<file path="src/rtl/uart_pkg.sv">
// uart_pkg: shared UART constants, parity and TX state types.
// Prescale decode helper used by the transmit path.
package uart_pkg;

  localparam logic [5:0] SAMPL8  = 6'd8;
  localparam logic [5:0] SAMPL16 = 6'd16;
  localparam logic [5:0] SAMPL32 = 6'd32;

  localparam int FRAME_BITS = 11;

  typedef enum logic [1:0] {
    PAR_NONE = 2'b00,
    PAR_ODD  = 2'b01,
    PAR_EVEN = 2'b10
  } parity_t;

  typedef enum logic [2:0] {
    IDLE,
    START,
    DATA,
    PARITY,
    STOP
  } tx_state_t;

  function automatic logic [5:0] decode_prescale(
    input logic [5:0] p
  );
    case (p)
      SAMPL8, SAMPL16, SAMPL32: return p;
      default:                  return SAMPL8;
    endcase
  endfunction

endpackage

</file>
<file path="src/rtl/uart_bit_timer.sv">
// uart_bit_timer: counts 0..period-1 while enabled.
// Pulses bit_end on the last clock of each bit.
module uart_bit_timer (
  input  logic       i_clk,
  input  logic       i_arst_n,
  input  logic       i_en,
  input  logic [5:0] i_period,
  output logic       o_bit_end
);

  logic [5:0] count;

  assign o_bit_end = i_en && (count == i_period - 6'd1);

  // Free-run within a bit, wrap at the boundary, hold 0 when idle.
  always_ff @(posedge i_clk or negedge i_arst_n) begin
    if (!i_arst_n)
      count <= '0;
    else if (!i_en || o_bit_end)
      count <= '0;
    else
      count <= count + 6'd1;
  end

endmodule

</file>
<file path="src/rtl/uart_piso.sv">
// uart_piso: UART transmitter, start/8 data/parity/stop frame.
// Define UART_PISO_TWO_STOP_EN for two stop bits.
module uart_piso
  import uart_pkg::*;
#(
  parameter int DATA_WIDTH = 8
) (
  input  logic                  i_clk,
  input  logic                  i_arst_n,
  input  logic                  i_send,
  input  logic [DATA_WIDTH-1:0] i_data,
  input  logic [1:0]            i_parity_type,
  input  logic [5:0]            i_prescale,
  output logic                  o_tx_out,
  output logic                  o_busy,
  output logic                  o_done
);

  localparam int CW = $clog2(DATA_WIDTH + 1);
  localparam logic [CW-1:0] DATA_LAST = CW'(DATA_WIDTH - 1);
`ifdef UART_PISO_TWO_STOP_EN
  localparam logic [CW-1:0] STOP_LAST = CW'(1);
`else
  localparam logic [CW-1:0] STOP_LAST = CW'(0);
`endif

  tx_state_t             state;
  tx_state_t             state_nxt;
  logic [DATA_WIDTH-1:0] shift_reg;
  logic [CW-1:0]         bit_count;
  logic [5:0]            period;
  logic                  par_bit;
  logic                  bit_end;
  logic                  accept;

  assign accept = (state == IDLE) && i_send;

  uart_bit_timer u_timer (
    .i_clk     (i_clk),
    .i_arst_n  (i_arst_n),
    .i_en      (state != IDLE),
    .i_period  (period),
    .o_bit_end (bit_end)
  );

  // State register.
  always_ff @(posedge i_clk or negedge i_arst_n) begin
    if (!i_arst_n)
      state <= IDLE;
    else
      state <= state_nxt;
  end

  // Next state and line/handshake outputs.
  always_comb begin
    state_nxt = state;
    o_tx_out  = 1'b1;
    o_busy    = 1'b1;
    o_done    = 1'b0;
    unique case (state)
      IDLE: begin
        o_busy = 1'b0;
        if (i_send)
          state_nxt = START;
      end
      START: begin
        o_tx_out = 1'b0;
        if (bit_end)
          state_nxt = DATA;
      end
      DATA: begin
        o_tx_out = shift_reg[0];
        if (bit_end && bit_count == DATA_LAST)
          state_nxt = PARITY;
      end
      PARITY: begin
        o_tx_out = par_bit;
        if (bit_end)
          state_nxt = STOP;
      end
      STOP: begin
        if (bit_end && bit_count == STOP_LAST) begin
          o_done    = 1'b1;
          state_nxt = IDLE;
        end
      end
      default: state_nxt = IDLE;
    endcase
  end

  // Shadow registers: captured at acceptance, shifted per data bit.
  always_ff @(posedge i_clk or negedge i_arst_n) begin
    if (!i_arst_n) begin
      shift_reg <= '0;
      bit_count <= '0;
      period    <= SAMPL8;
      par_bit   <= 1'b1;
    end else if (accept) begin
      shift_reg <= i_data;
      bit_count <= '0;
      period    <= decode_prescale(i_prescale);
      if (i_parity_type == PAR_EVEN)
        par_bit <= ^i_data;
      else if (i_parity_type == PAR_ODD)
        par_bit <= ~^i_data;
      else
        par_bit <= 1'b1;
    end else if (bit_end) begin
      case (state)
        DATA: begin
          shift_reg <= shift_reg >> 1;
          bit_count <= (bit_count == DATA_LAST) ?
                       '0 : bit_count + CW'(1);
        end
        STOP:    bit_count <= bit_count + CW'(1);
        default: ;
      endcase
    end
  end

endmodule
</file>
<file path="config.mk">
export PLATFORM = ihp-sg13g2
export DESIGN_NAME = uart_piso
export DESIGN_NICKNAME = d
export VERILOG_FILES = /design/src/rtl/uart_pkg.sv /design/src/rtl/uart_bit_timer.sv /design/src/rtl/uart_piso.sv
export SDC_FILE = /design/constraint.sdc
export NUM_CORES = 1
export LEC_CHECK = 0
export BUFFER_PORTS_ARGS = -buffer_cell sg13g2_buf_2
export CORE_ASPECT_RATIO = 0.7
export CORE_UTILIZATION = 33
export DETAILED_ROUTE_END_ITERATION = 8
export GPL_TIMING_DRIVEN = 0
export PLACE_DENSITY = 0.56
export SLEW_MARGIN = 15
export SYNTH_ARGS = -nofsm -noshare
export SYNTH_HDL_FRONTEND = slang
export SYNTH_SLANG_ARGS = --single-unit
</file>
<file path="constraint.sdc">
create_clock -name i_clk -period 1.2 [get_ports i_clk]
set_input_delay 0 -clock i_clk [delete_from_list [all_inputs] [get_ports i_clk]]
set_output_delay 0 -clock i_clk [all_outputs]
set_load 0.05 [all_outputs]
</file>
Yosys cells after proc, flatten, opt, wreduce, memory -nomap -nowiden
Index checks and enable logic that the tools add are counted.
{"block": "totals", "elab_cells": 64, "regBits": 28, "out_inout_bits": 3, "inputBits": 19}
{"block": "op_classes", "n_eq_ne": 16, "n_reduce_logical": 18, "add_sub_neg": 3, "mux": 21}
{"operator": "8-bit 2-to-1 mux", "count": 3}
{"operator": "3-bit 2-to-1 mux", "count": 5}
{"operator": "3-bit one-hot mux with 5 select lines", "count": 1}
{"operator": "4-bit 2-to-1 mux", "count": 3}
{"operator": "6-bit 2-to-1 mux", "count": 2}
{"operator": "2-bit inequality test, second input constant", "count": 5}
{"operator": "4-bit one-hot mux with 2 select lines", "count": 1}
{"operator": "8-bit XNOR reduction", "count": 1}
{"operator": "8-bit XOR reduction", "count": 1}
{"operator": "6-bit by 1-bit adder with 6-bit output, second input constant", "count": 1}
{"operator": "3-bit by 2-bit == test with 1-bit output, second input constant", "count": 2}
{"operator": "6-bit by 4-bit == test with 1-bit output, second input constant", "count": 1}
{"operator": "6-bit by 5-bit == test with 1-bit output, second input constant", "count": 1}
{"operator": "6-bit == test", "count": 1}
{"operator": "6-bit == test, second input constant", "count": 1}
{"operator": "3-bit nonzero test", "count": 2}
{"operator": "6-bit by 1-bit subtractor with 6-bit output, second input constant", "count": 1}
{"operator": "1-bit 2-to-1 mux", "count": 5}
{"operator": "5-bit AND reduction", "count": 1}
{"operator": "4-bit by 1-bit adder with 4-bit output, second input constant", "count": 1}
{"operator": "4-bit by 3-bit == test with 1-bit output, second input constant", "count": 1}
{"operator": "1-bit logical AND", "count": 4}
{"operator": "4-bit zero test", "count": 1}
{"operator": "2-bit AND reduction", "count": 2}
{"operator": "other kinds (10)", "count": 11}

Logic depth before layout (Yosys ltp)
Gate-level depths: netlist of run 1.
{"block": "depth", "ltp_word": 6, "depth_mapped": 6, "mapped_depth_nobuf": 5}

Modules after synthesis
From an unflattened synthesis of run 1, not the netlist that was laid out.
{"block": "hier_totals", "cells_unflattened": 173, "hier_area_um2": 2775.9}
{"mod": "uart_piso", "area_per_inst_um2": 2061.0, "n_inst": 1, "cells_per_inst": 128, "seq_area_each_um2": 930.8}
{"mod": "uart_bit_timer", "area_per_inst_um2": 714.9, "n_inst": 1, "cells_per_inst": 45, "seq_area_each_um2": 293.9}

Least setup slack after synthesis of run 1
Ideal clock, no wire load.
{"block": "synth_timing", "path_kind": "register to output", "startpoint": "reg u_timer.count[5]", "endpoint": "out o_done", "n_path_buf": 1, "path_slack_ps": 63, "stages_incl_launch_ff": 7, "required_ps": 1200, "arrival_time_ps": 1137, "path_cell_list": "dfrbpq_1 xor2_1 mux2_1 a21oi_2 buf_4 nor3_2 nor2b_1"}
{"block": "synth_between", "elab_chain_cells": 5}
{"element": "from (decl)", "line_no": "uart_bit_timer.sv:11", "text": "logic [5:0] count;"}
{"element": "from (signal assigned)", "line_no": "uart_bit_timer.sv:22", "text": "count <= count + 6'd1;"}
{"element": "6-bit == test", "line_no": "uart_bit_timer.sv:13", "text": "assign o_bit_end = i_en && (count == i_period - 6'd1);"}
{"element": "1-bit logical AND", "line_no": "uart_bit_timer.sv:13"}
{"element": "1-bit logical AND", "line_no": "uart_piso.sv:82", "text": "if (bit_end && bit_count == STOP_LAST) begin"}
{"element": "1-bit 2-to-1 mux", "line_no": "uart_piso.sv:82"}
{"element": "1-bit 2-to-1 mux", "line_no": "uart_piso.sv:60", "text": "unique case (state)"}
{"element": "to (decl)", "line_no": "uart_piso.sv:16", "text": "output logic o_done"}
Every way passes these cells.

Worst setup path in the final report of run 1
{"block": "layout_timing", "startpoint": "reg period[5]", "endpoint": "out o_done"}
{"block": "layout_between", "elab_chain_cells": 6}
{"element": "from (decl)", "line_no": "uart_piso.sv:31", "text": "logic [5:0] period;"}
{"element": "from (signal assigned)", "line_no": "uart_piso.sv:101", "text": "period <= decode_prescale(i_prescale);"}
{"element": "6-bit by 1-bit subtractor with 6-bit output", "line_no": "uart_bit_timer.sv:13"}
{"element": "6-bit == test", "line_no": "uart_bit_timer.sv:13"}
{"element": "1-bit logical AND", "line_no": "uart_bit_timer.sv:13"}
{"element": "1-bit logical AND", "line_no": "uart_piso.sv:82"}
{"element": "1-bit 2-to-1 mux", "line_no": "uart_piso.sv:82"}
{"element": "1-bit 2-to-1 mux", "line_no": "uart_piso.sv:60"}
Every way passes these cells.

==> reports/results.txt, run 1 <==
Routed Antenna Nets: 0
Drt wl/cell: 22.67 um
Reg-to-Reg End: bit_count[1]
CP Max Fanout: 4
Placed wire-length estimate: 4.202 mm
Metal3 WL post-DR: 2.943 mm
DR pass1 iterations: 4
Hold Fails Final Rpt: 0
Clk_skew: 6.784 ps
Hold crit path type: primary input to register
Nature of the critical path endpoint: output port
GRT Util Overall: 0.05076
Nets: 274
Synthesized area: 0.002861 sq mm
Layout Cells excl Fill: 256
Rel. slew slack: 0.9021
MaxCap Viol Count: 0
HP Start: i_data[7]
CTS tree: done
Pre-CTS setup slack: -183.2 ps
Yosys cell types: 32
Post-Place Cells: 225
Top_reg_cell synth: dfrbpq_1
Critical path arrival: 1270 ps
Gate Count Post-Synth: 188
Total nets after synthesis: 207
Port bufs: 21
Clock buffer depth: 2
Setup Total Neg Slack: -193.4 ps
Die Height: 112.9 um
Final WL: 5.804 mm
Core box area: 0.008383 sq mm
Reg clk slew, reported paths: 40 ps
Clk sinks: 25
Failing checks: setup timing
Share of cells above drive strength 1: 0.2656
Final setup viols: 5
Synth Register Bits: 25
Number of flip-flops in the largest register: 8
GR Overflow Total: 0
Hold endpoint: shift_reg[7]
CP Launch Type: register
Tapcells: 0
Worst skew pair latency: 200 ps
Vias per cell: 5.941
I/O Pins: 22
Clk root buf: buf_4
Final WS setup: -72.54 ps
Leakage: 309.1 nW
Status: finished with violations
Ant diodes: 0
Commonest cells in the netlist: 25 x dfrbpq_1, 19 x nand3_1, 18 x o21ai_1
Largest cells by area after synthesis: dfrbpq_1 43%, nand3_1 6.0%, o21ai_1 5.7%
Die footprint: 0.01652 sq mm
Largest net degree at the start of global routing: 9
Initial Utilization: 0.3413
Hold depth: 2
DR DRC count: 0
Yosys warnings: 1
Final Cycle Share: 1.060
Crit Path Category: register to output port
Worst Path Required: 1200 ps
Register area share after synthesis: 0.4280
Initial DRC Count: 68
Total CTS buffers: 5
Area share of the largest cell type after synthesis: 0.4280
Worst reg2reg setup slack: -50 ps
Count leader, synth: dfrbpq_1
Worst reg2reg path depth: 9
First-pass GRT wire length: 9.561 mm
Area Growth Syn to Fin: 29.93%
RePlAce Congestion: 0.5334
Number of max-fanout violations in the final report: 0
Slew of the pin with the lowest slew margin: 245.5 ps
Final hold slack: 5.275 ps
Syn avg cell area: 15.22 sq um
Metal4 WL: 156 um
RSZ-0062 raised after global routing: true
Initial antenna violation count: 0
DR vias: 1,521
Max Clk Rate: 785.8 MHz
Worst r2r src: period[5]
Die Span X: 146.3 um
Rows: 20
WL Metal2: 2.704 mm
Shortest period the worst path allows: 1273 ps
Post-synth top area cell: dfrbpq_1
Vias in the first global route: 1,662
Worst VDD drop: 3.240 mV
Max-slew violation count: 0
Clock H-tree levels: 2
Pwr/cell area: 417.1 mW/mm^2
==> stage by stage <==
stage	power [mW]	cell area, sq um	utilization
after floorplan	1.159	2861	-
after global placement	1.197	3052	0.3641
after detailed placement	1.201	3168	0.3779
after CTS	1.561	3593	0.4286
after global routing	1.602	3718	0.4435
final	1.551	3718	0.4435
==> report_power, final <==
group / switching (mW) / internal, mW
sequential: 0 / 1.11
combinational: 0.0371 / 0.0511
clock: 0.190 / 0.162
total: 0.227 / 1.32
==> worst max path at each step <==
stage	slack, ps	from	endpoint	cells after the start
finish	-70	period[5]	o_done	8
global route	-160	period[5]	o_done	8
CTS	-70	period[5]	o_done	8
detailed placement	-180	u_timer.count[5]	bit_count[0]	7
global placement	-30	state[2]	shift_reg[0]	5
floorplan	60	u_timer.count[5]	o_done	6
==> per-layer routing <==
metal | share of wire | GRT usage
Metal2 | 0.47 | 0.1106
Metal3 | 0.51 | 0.09399
Metal4 | 0.027 | 0.0002910
Metal5 | 0 | 0
==> final cells by class <==
class	instances	area (sq um)
Fill cell	540	4665
Multi-Input combinational cell	145	1522
Sequential cell	25	1234
Timing Repair Buffer	61	713.1
Buffer	10	119.8
Clock buffer	5	72.58
Inverter	7	39.92
Clock inverter	3	16.33
==> critical path: stages, from the launching register on <==
cell	delay, ps
dfrbpq_2	190
xor2_1	150
mux2_1	160
a21oi_2	90
buf_8	100
buf_16	70
nor3_2	80
nor2b_2	140
buf_8	90
==> repair_timing <==
| action | CTS | global route |
|---|---|---|
| pin swaps | 9 | 6 |
| setup endpoints to repair | 19 | 19 |
| setup buffers | 14 | 4 |
| hold buffers | 6 | 0 |
| resized for setup | 26 | 19 |
| endpoints found under the hold margin | 6 | 0 |
==> cells by family (layout without fill, tap and decap cells) <==
logic type / after synthesis / after routing / synth area share
simple gates: 95 / 95 / 0.3164
flops: 25 / 25 / 0.4280
xor+xnor: 10 / 10 / 0.05073
compound gates: 36 / 36 / 0.1275
buf+inv: 18 / 86 / 0.05200
mux: 4 / 4 / 0.02536
==> cells in the final DEF (no fill, tap or decap), types with 3 or more instances in the layout <==
cell and count:
xnor2_1 7, and2_1 10, a21o_1 3, inv_1 9
a221oi_1 3, xor2_1 3, nand4_1 6, nor2_1 9
buf_2 28, buf_4 11, or2_1 3, dlygate4sd3_1 6
mux2_1 4, or3_1 3, nand2_1 17, dfrbpq_2 5
dfrbpq_1 20, buf_1 22, nor3_1 5, buf_8 8
nand2b_1 6, or4_1 3, a21oi_2 3, nor3_2 4
a21oi_1 8, nand3_1 19, o21ai_1 18
No activity file was read; power rests on OpenSTA's default activity.
==> run 2: changes to the inputs <==
--- a/config.mk
+++ b/config.mk
@@ -5,12 +5,13 @@
 export SDC_FILE = /design/constraint.sdc
 export NUM_CORES = 1
 export LEC_CHECK = 0
-export BUFFER_PORTS_ARGS = -buffer_cell sg13g2_buf_2
+export ABC_CLOCK_PERIOD_IN_PS = 1200
 export CORE_ASPECT_RATIO = 0.7
 export CORE_UTILIZATION = 33
 export DETAILED_ROUTE_END_ITERATION = 8
+export DONT_BUFFER_PORTS = 1
 export GPL_TIMING_DRIVEN = 0
-export PLACE_DENSITY = 0.56
+export PLACE_DENSITY = 0.53
 export SLEW_MARGIN = 15
 export SYNTH_ARGS = -nofsm -noshare
 export SYNTH_HDL_FRONTEND = slang
==> constraint.sdc (replaced) <==
create_clock -name i_clk -period 1.2 [get_ports i_clk]
set_input_delay 0 -clock i_clk [delete_from_list [all_inputs] [get_ports i_clk]]
set_output_delay 0 -clock i_clk [all_outputs]
set_load 0.02 [all_outputs]
==> run 2 against run 1 <==
  * The flow still finishes with violations (setup timing)
  * Critical path depth stayed put
  * Register-to-register slack improved by 30 ps
  * First-iteration DRC count rose by 2.9%
  * Flip-flop and latch count unchanged
  * Die area unchanged
  * Clock-buffer cell count is the same
  * Clock power about the same
  * Combinational power is 12% lower
  * Largest cell class unchanged
  * Largest power group unchanged
  * Highest routed layer unchanged
==> reports/results.txt, run 2 (same netlist as run 1, synthesis figures left out) <==
Final hold slack: 9.083 ps
Most frequent cells in the layout: 20 x dfrbpq_1, 19 x nand3_1, 19 x buf_1
Clk_skew: 5.312 ps
DR pass1 iterations: 4
Share of cells above drive strength 1: 0.2107
DR vias: 1,462
Critical path arrival: 1270 ps
Max Clk Rate: 823.0 MHz
Die Height: 112.9 um
CP max stage cell: mux2_1
Final WS setup: -15.06 ps
Commonest non-fill, non-tap cell in the layout: dfrbpq_1
Worst reg2reg setup slack: -20 ps
Hold endpoint: par_bit
Hold depth: 3
Most used routing layer: Metal2
Fillers: 526
Global Route Metal2 Usage: 0.1082
Nets: 260
Placed wire-length estimate: 3.930 mm
Vias per cell: 6.041
Clk sinks: 25
Pwr/cell area: 422.0 mW/mm^2
GR Metal3 Demand/Resource: 0.09526
Reg-to-Reg End: state[0]
Worst path max stage delay: 210 ps
Final core utilization: 0.4353
Tapcells: 0
Rows: 20
Die footprint: 0.01652 sq mm
First-pass GRT wire length: 9.410 mm
RSZ-0062 raised after global routing: true
Leakage: 317.5 nW
Worst skew pair latency: 190 ps
Rel. slew slack: 0.9027
DR DRC count: 0
Clock buffer depth: 2
Initial antenna violation count: 0
Drt wl/cell: 24.39 um
GR Overflow Total: 0
Final setup viols: 3
Vias in the first global route: 1,582
Ant diodes: 0
Number of max-fanout violations in the final report: 0
CP Launch Type: register
Slew of the pin with the lowest slew margin: 244.1 ps
Routed Antenna Nets: 0
GR Util Metal4: 0
Core box area: 0.008383 sq mm
Delay-heaviest family, CP: compound AO/OA/AOI/OAI gates
Crit path cell chain: xor2_1 > mux2_1 > a21oi_2 > buf_8 > buf_2 > buf_8 > nor2_1 > a221oi_1
Initial DRC Count: 70
Final Cycle Share: 1.013
Hold Fails Final Rpt: 0
CTS tree: done
HP Start: i_parity_type[0]
Worst r2r src: period[5]
Bufs and invs on worst path: 3
Clock H-tree levels: 2
Max-slew violation count: 0
Status: finished with violations
Nature of the critical path endpoint: register
Total CTS buffers: 5
Port bufs: 0
Initial Utilization: 0.3413
Area Growth Syn to Fin: 27.52%
Multi-input logic area: 0.001515 sq mm
Worst reg2reg path depth: 8
Die Span X: 146.3 um
CP Max Fanout: 3
I/O Pins: 22
Pre-CTS setup slack: -191.1 ps
Number of flip-flops in the largest register: 8
Worst VDD drop: 6.451 mV
Worst Path Required: 1260 ps
Clk root buf: buf_4
Final WL: 5.902 mm
Most common cell on crit path: buf_8
Failing checks: setup timing
MaxCap Viol Count: 0
Shortest period the worst path allows: 1215 ps
RePlAce Congestion: 0.5389
Crit Path Category: register to register
GRT Util Overall: 0.05057
Reg clk slew, reported paths: 50 ps
Largest net degree at the start of global routing: 26
Hold crit path type: primary input to register
Register area: 0.001234 sq mm
run 2: changes by cell type in the layout (fill, tap and decap cells not counted), sizes merged:
cell         before  now
dlygate4sd3       6   12
buf              70   50
run 2: layout make-up:
class | instances | share of cell area
clock inverter | 3 | 0.004475
sequential | 25 | 0.3381
multi-input combinational | 145 | 0.4152
timing repair buffer | 46 | 0.1750
buffer | 11 | 0.03531
inverter | 7 | 0.01193
clock buffer | 5 | 0.01989
run 2: per-layer routing:
metal   wire, um  share of wire
Metal5         0              0
Metal4        65          0.011
Metal3      3016           0.51
Metal2      2820           0.48
run 2: how the worst max path moves through the flow:
stage,start,end,slack [ps],cells past startpoint
finish,period[5],state[0],-20,8
global route,period[5],o_done,-100,7
CTS,period[5],o_done,-20,7
detailed placement,u_timer.count[5],bit_count[0],-190,7
global placement,state[2],shift_reg[0],-20,5
floorplan,u_timer.count[5],bit_count[0],110,6
run 2: worst min-delay path, stage by stage:
cell	delay [ps]
nand2b_1	30
mux2_1	90
o21ai_1	50
run 2: through the flow:
stage	instance area, sq um	TNS [ps]	std cells	power [mW]
6_report	3649	-35.07	242	1.540
4_1_cts	3433	-30.25	231	1.546
2_1_floorplan	2861	0	188	1.159
3_5_place_dp	2941	-1651	199	1.163
5_1_grt	3649	-425.4	242	1.594
3_3_place_gp	2861	-94.81	188	1.163
run 2: repair_timing:
item                                   CTS  global route
setup endpoints to repair               16            18
pin swaps                                7            20
gates resized for setup                 24            25
setup buffers                           12             9
endpoints found under the hold margin   36             0
hold buffers                            12             0
cloned                                   0             0
run 2: power by group:
part           internal (mW)  total (mW)  switching, mW
clock                  0.162       0.352          0.190
sequential              1.11        1.11              0
combinational         0.0471      0.0775         0.0303
total                   1.32        1.54          0.220
==> run 3: changes to the inputs <==
--- a/config.mk
+++ b/config.mk
@@ -15,4 +15,5 @@
 export SLEW_MARGIN = 15
 export SYNTH_ARGS = -nofsm -noshare
 export SYNTH_HDL_FRONTEND = slang
+export SYNTH_HIERARCHICAL = 1
 export SYNTH_SLANG_ARGS = --single-unit
==> run 3 against run 2 <==
  * The run still ends with setup timing unresolved
  * Critical path depth is 4 higher
  * Sequential power is 52% higher
  * Combinational power grew to 14 times the previous value
  * Via count is 13% lower
  * Largest power group unchanged
==> reports/results.txt, run 3 <==
Vias per cell: 5.496
Initial DRC Count: 52
Final setup viols: 16
Hold Fails Final Rpt: 0
Switch share: 0.2680
Commonest non-fill, non-tap cell in the layout: dfrbpq_1
Initial Utilization: 0.3547
CTS tree: done
Clk_skew: 2.814 ps
Register area share after synthesis: 0.4412
Clock buffer depth: 2
Leakage: 286.4 nW
Total CTS buffers: 5
Critical path arrival: 1630 ps
Synthesized area: 0.002776 sq mm
Worst setup path startpoint: period[3]
I/O Pins: 22
Final Cycle Share: 1.301
Reg clk slew, reported paths: 50 ps
Cell internal pwr: 2.269 mW
Tapcells: 0
Ant diodes: 0
RePlAce Congestion: 0.5407
Commonest cells in the netlist: 25 x dfrbpq_1, 17 x o21ai_1, 15 x nand2_1
Post-Place Cells: 191
Initial antenna violation count: 0
Synth Register Bits: 25
Port bufs: 0
Drt wl/cell: 21.84 um
Area Growth Syn to Fin: 30.33%
Rel. slew slack: 0.9031
Shortest period the worst path allows: 1561 ps
Layout Cells excl Fill: 232
Gate Count Post-Synth: 173
Share of cells above drive strength 1: 0.1983
First-pass GRT wire length: 7.934 mm
Worst r2r src: period[3]
Sequential power share: 0.544
CP Max Fanout: 4
Final WL: 5.068 mm
Count leader, synth: dfrbpq_1
Post-synth top area cell: dfrbpq_1
Core box area: 0.007826 sq mm
Clk root buf: buf_4
Crit Path Category: register to register
RSZ-0062 raised after global routing: true
Syn avg cell area: 16.05 sq um
Yosys cell types: 33
Slew of the pin with the lowest slew margin: 242.9 ps
Yosys warnings: 4
Die Span X: 144.6 um
HP Start: i_data[5]
Number of flip-flops in the largest register: 8
Worst Path Required: 1270 ps
MaxCap Viol Count: 0
Status: finished with violations
Pwr/cell area: 856.9 mW/mm^2
GRT Util Overall: 0.04259
Max Clk Rate: 640.6 MHz
Final WS setup: -361.1 ps
Die Height: 111.7 um
Failing checks: setup timing
Clk sinks: 25
Vias in the first global route: 1,304
Worst skew pair latency: 200 ps
Routed Antenna Nets: 0
Largest net degree at the start of global routing: 26
Max-slew violation count: 0
CP Launch Type: register
Clock Power Share: 0.117
DR pass1 iterations: 4
Area share of the largest cell type after synthesis: 0.4412
Clock H-tree levels: 2
Hold crit path type: primary input to register
Die footprint: 0.01616 sq mm
Number of max-fanout violations in the final report: 0
GR Overflow Total: 0
DR vias: 1,275
Rows: 19
Nets: 250
Placed wire-length estimate: 3.372 mm
Top_reg_cell synth: dfrbpq_1
Worst VDD drop: 6.540 mV
Largest cells by area after synthesis: dfrbpq_1 44%, xnor2_1 6.3%, o21ai_1 5.6%
Switching power: 0.8309 mW
Most frequent cells in the layout: 20 x dfrbpq_1, 18 x buf_1, 17 x o21ai_1
Gate power share: 0.339
DR DRC count: 0
Final hold slack: 7.135 ps
Nature of the critical path endpoint: register
-- run 3: final timing paths --
| path | to | slack, ps | cells past startpoint |
|---|---|---|---|
| hold reg to reg | par_bit | 290 | 2 |
| max in group asynchronous | bit_count[1] | 430 | 3 |
| min in group asynchronous | u_timer/count[1] | 460 | 2 |
| hold / removal | shift_reg[5] | 7 | 3 |
| setup / recovery | bit_count[0] | -360 | 12 |
| setup reg to reg | bit_count[0] | -360 | 12 |
-- run 3: critical path: stages (launching register included) --
cell and delay (ps):
dfrbpq_2 200, inv_2 40, xnor2_1 120, nor4_2 150
a221oi_1 70, nor3_2 120, and2_2 140, buf_1 70
mux2_1 90, a22oi_1 60, or2_2 140, nand2b_2 140
o21ai_1 90
-- run 3: routing by layer --
metal   GRT usage  up-vias  wire length, um
Metal2     0.1043      553             2796
Metal1          -      712                -
Metal5          0        -                0
Metal3    0.07065       10             2200
Metal4          0        0               70
-- run 3: cell families (layout without fill, tap and decap cells) --
family                 count (synthesis)  in the layout  share of synthesized area
AND/OR/NAND/NOR                       76             76                     0.2490
AO/OA/AOI/OAI                         36             36                     0.1281
flip-flops                            25             25                     0.4412
XOR/XNOR                              17             17                    0.08889
buffers and inverters                 14             61                    0.06405
multiplexers                           4              4                    0.02614
other                                  1             13                   0.002614
-- run 3: what timing repair did --
item | CTS | global route
setup endpoints to repair | 20 | 21
endpoints found under the hold margin | 35 | 0
hold buffers | 12 | 0
setup buffers | 12 | 6
pin swaps | 19 | 14
gates resized for setup | 27 | 16
-- run 3: final cells by class --
cell class,instances,area [sq um]
Clock buffer,5,72.58
Timing Repair Buffer,39,558.8
Multi-Input combinational cell,133,1437
Sequential cell,25,1234
Fill cell,470,4208
Buffer,7,163.3
Tie cell,13,94.35
Clock inverter,3,16.33
Inverter,7,41.73
-- run 3: through the flow --
step                      power [mW]    util  setup TNS (ps)  instance area (sq um)  setup slack (ps)
final                          3.100  0.4623           -4314                   3618            -361.1
after global placement         2.458  0.3693           -5787                   2890            -490.4
after CTS                      3.028  0.4389           -4803                   3435            -399.6
after floorplan                2.339       -           -3008                   2890            -302.1
after detailed placement       2.510  0.3749           -7183                   2934            -591.7
after global routing           3.287  0.4623           -6151                   3618            -503.4
-- run 3: power groups by stage --
stage               Sequential (mW)  Combinational (mW)  Clock, mW
floorplan                      1.65               0.684          0
global placement               1.69               0.769          0
detailed placement             1.70               0.815          0
CTS                            1.68               0.973      0.373
global route                   1.71                1.16      0.409
finish                         1.69                1.05      0.363
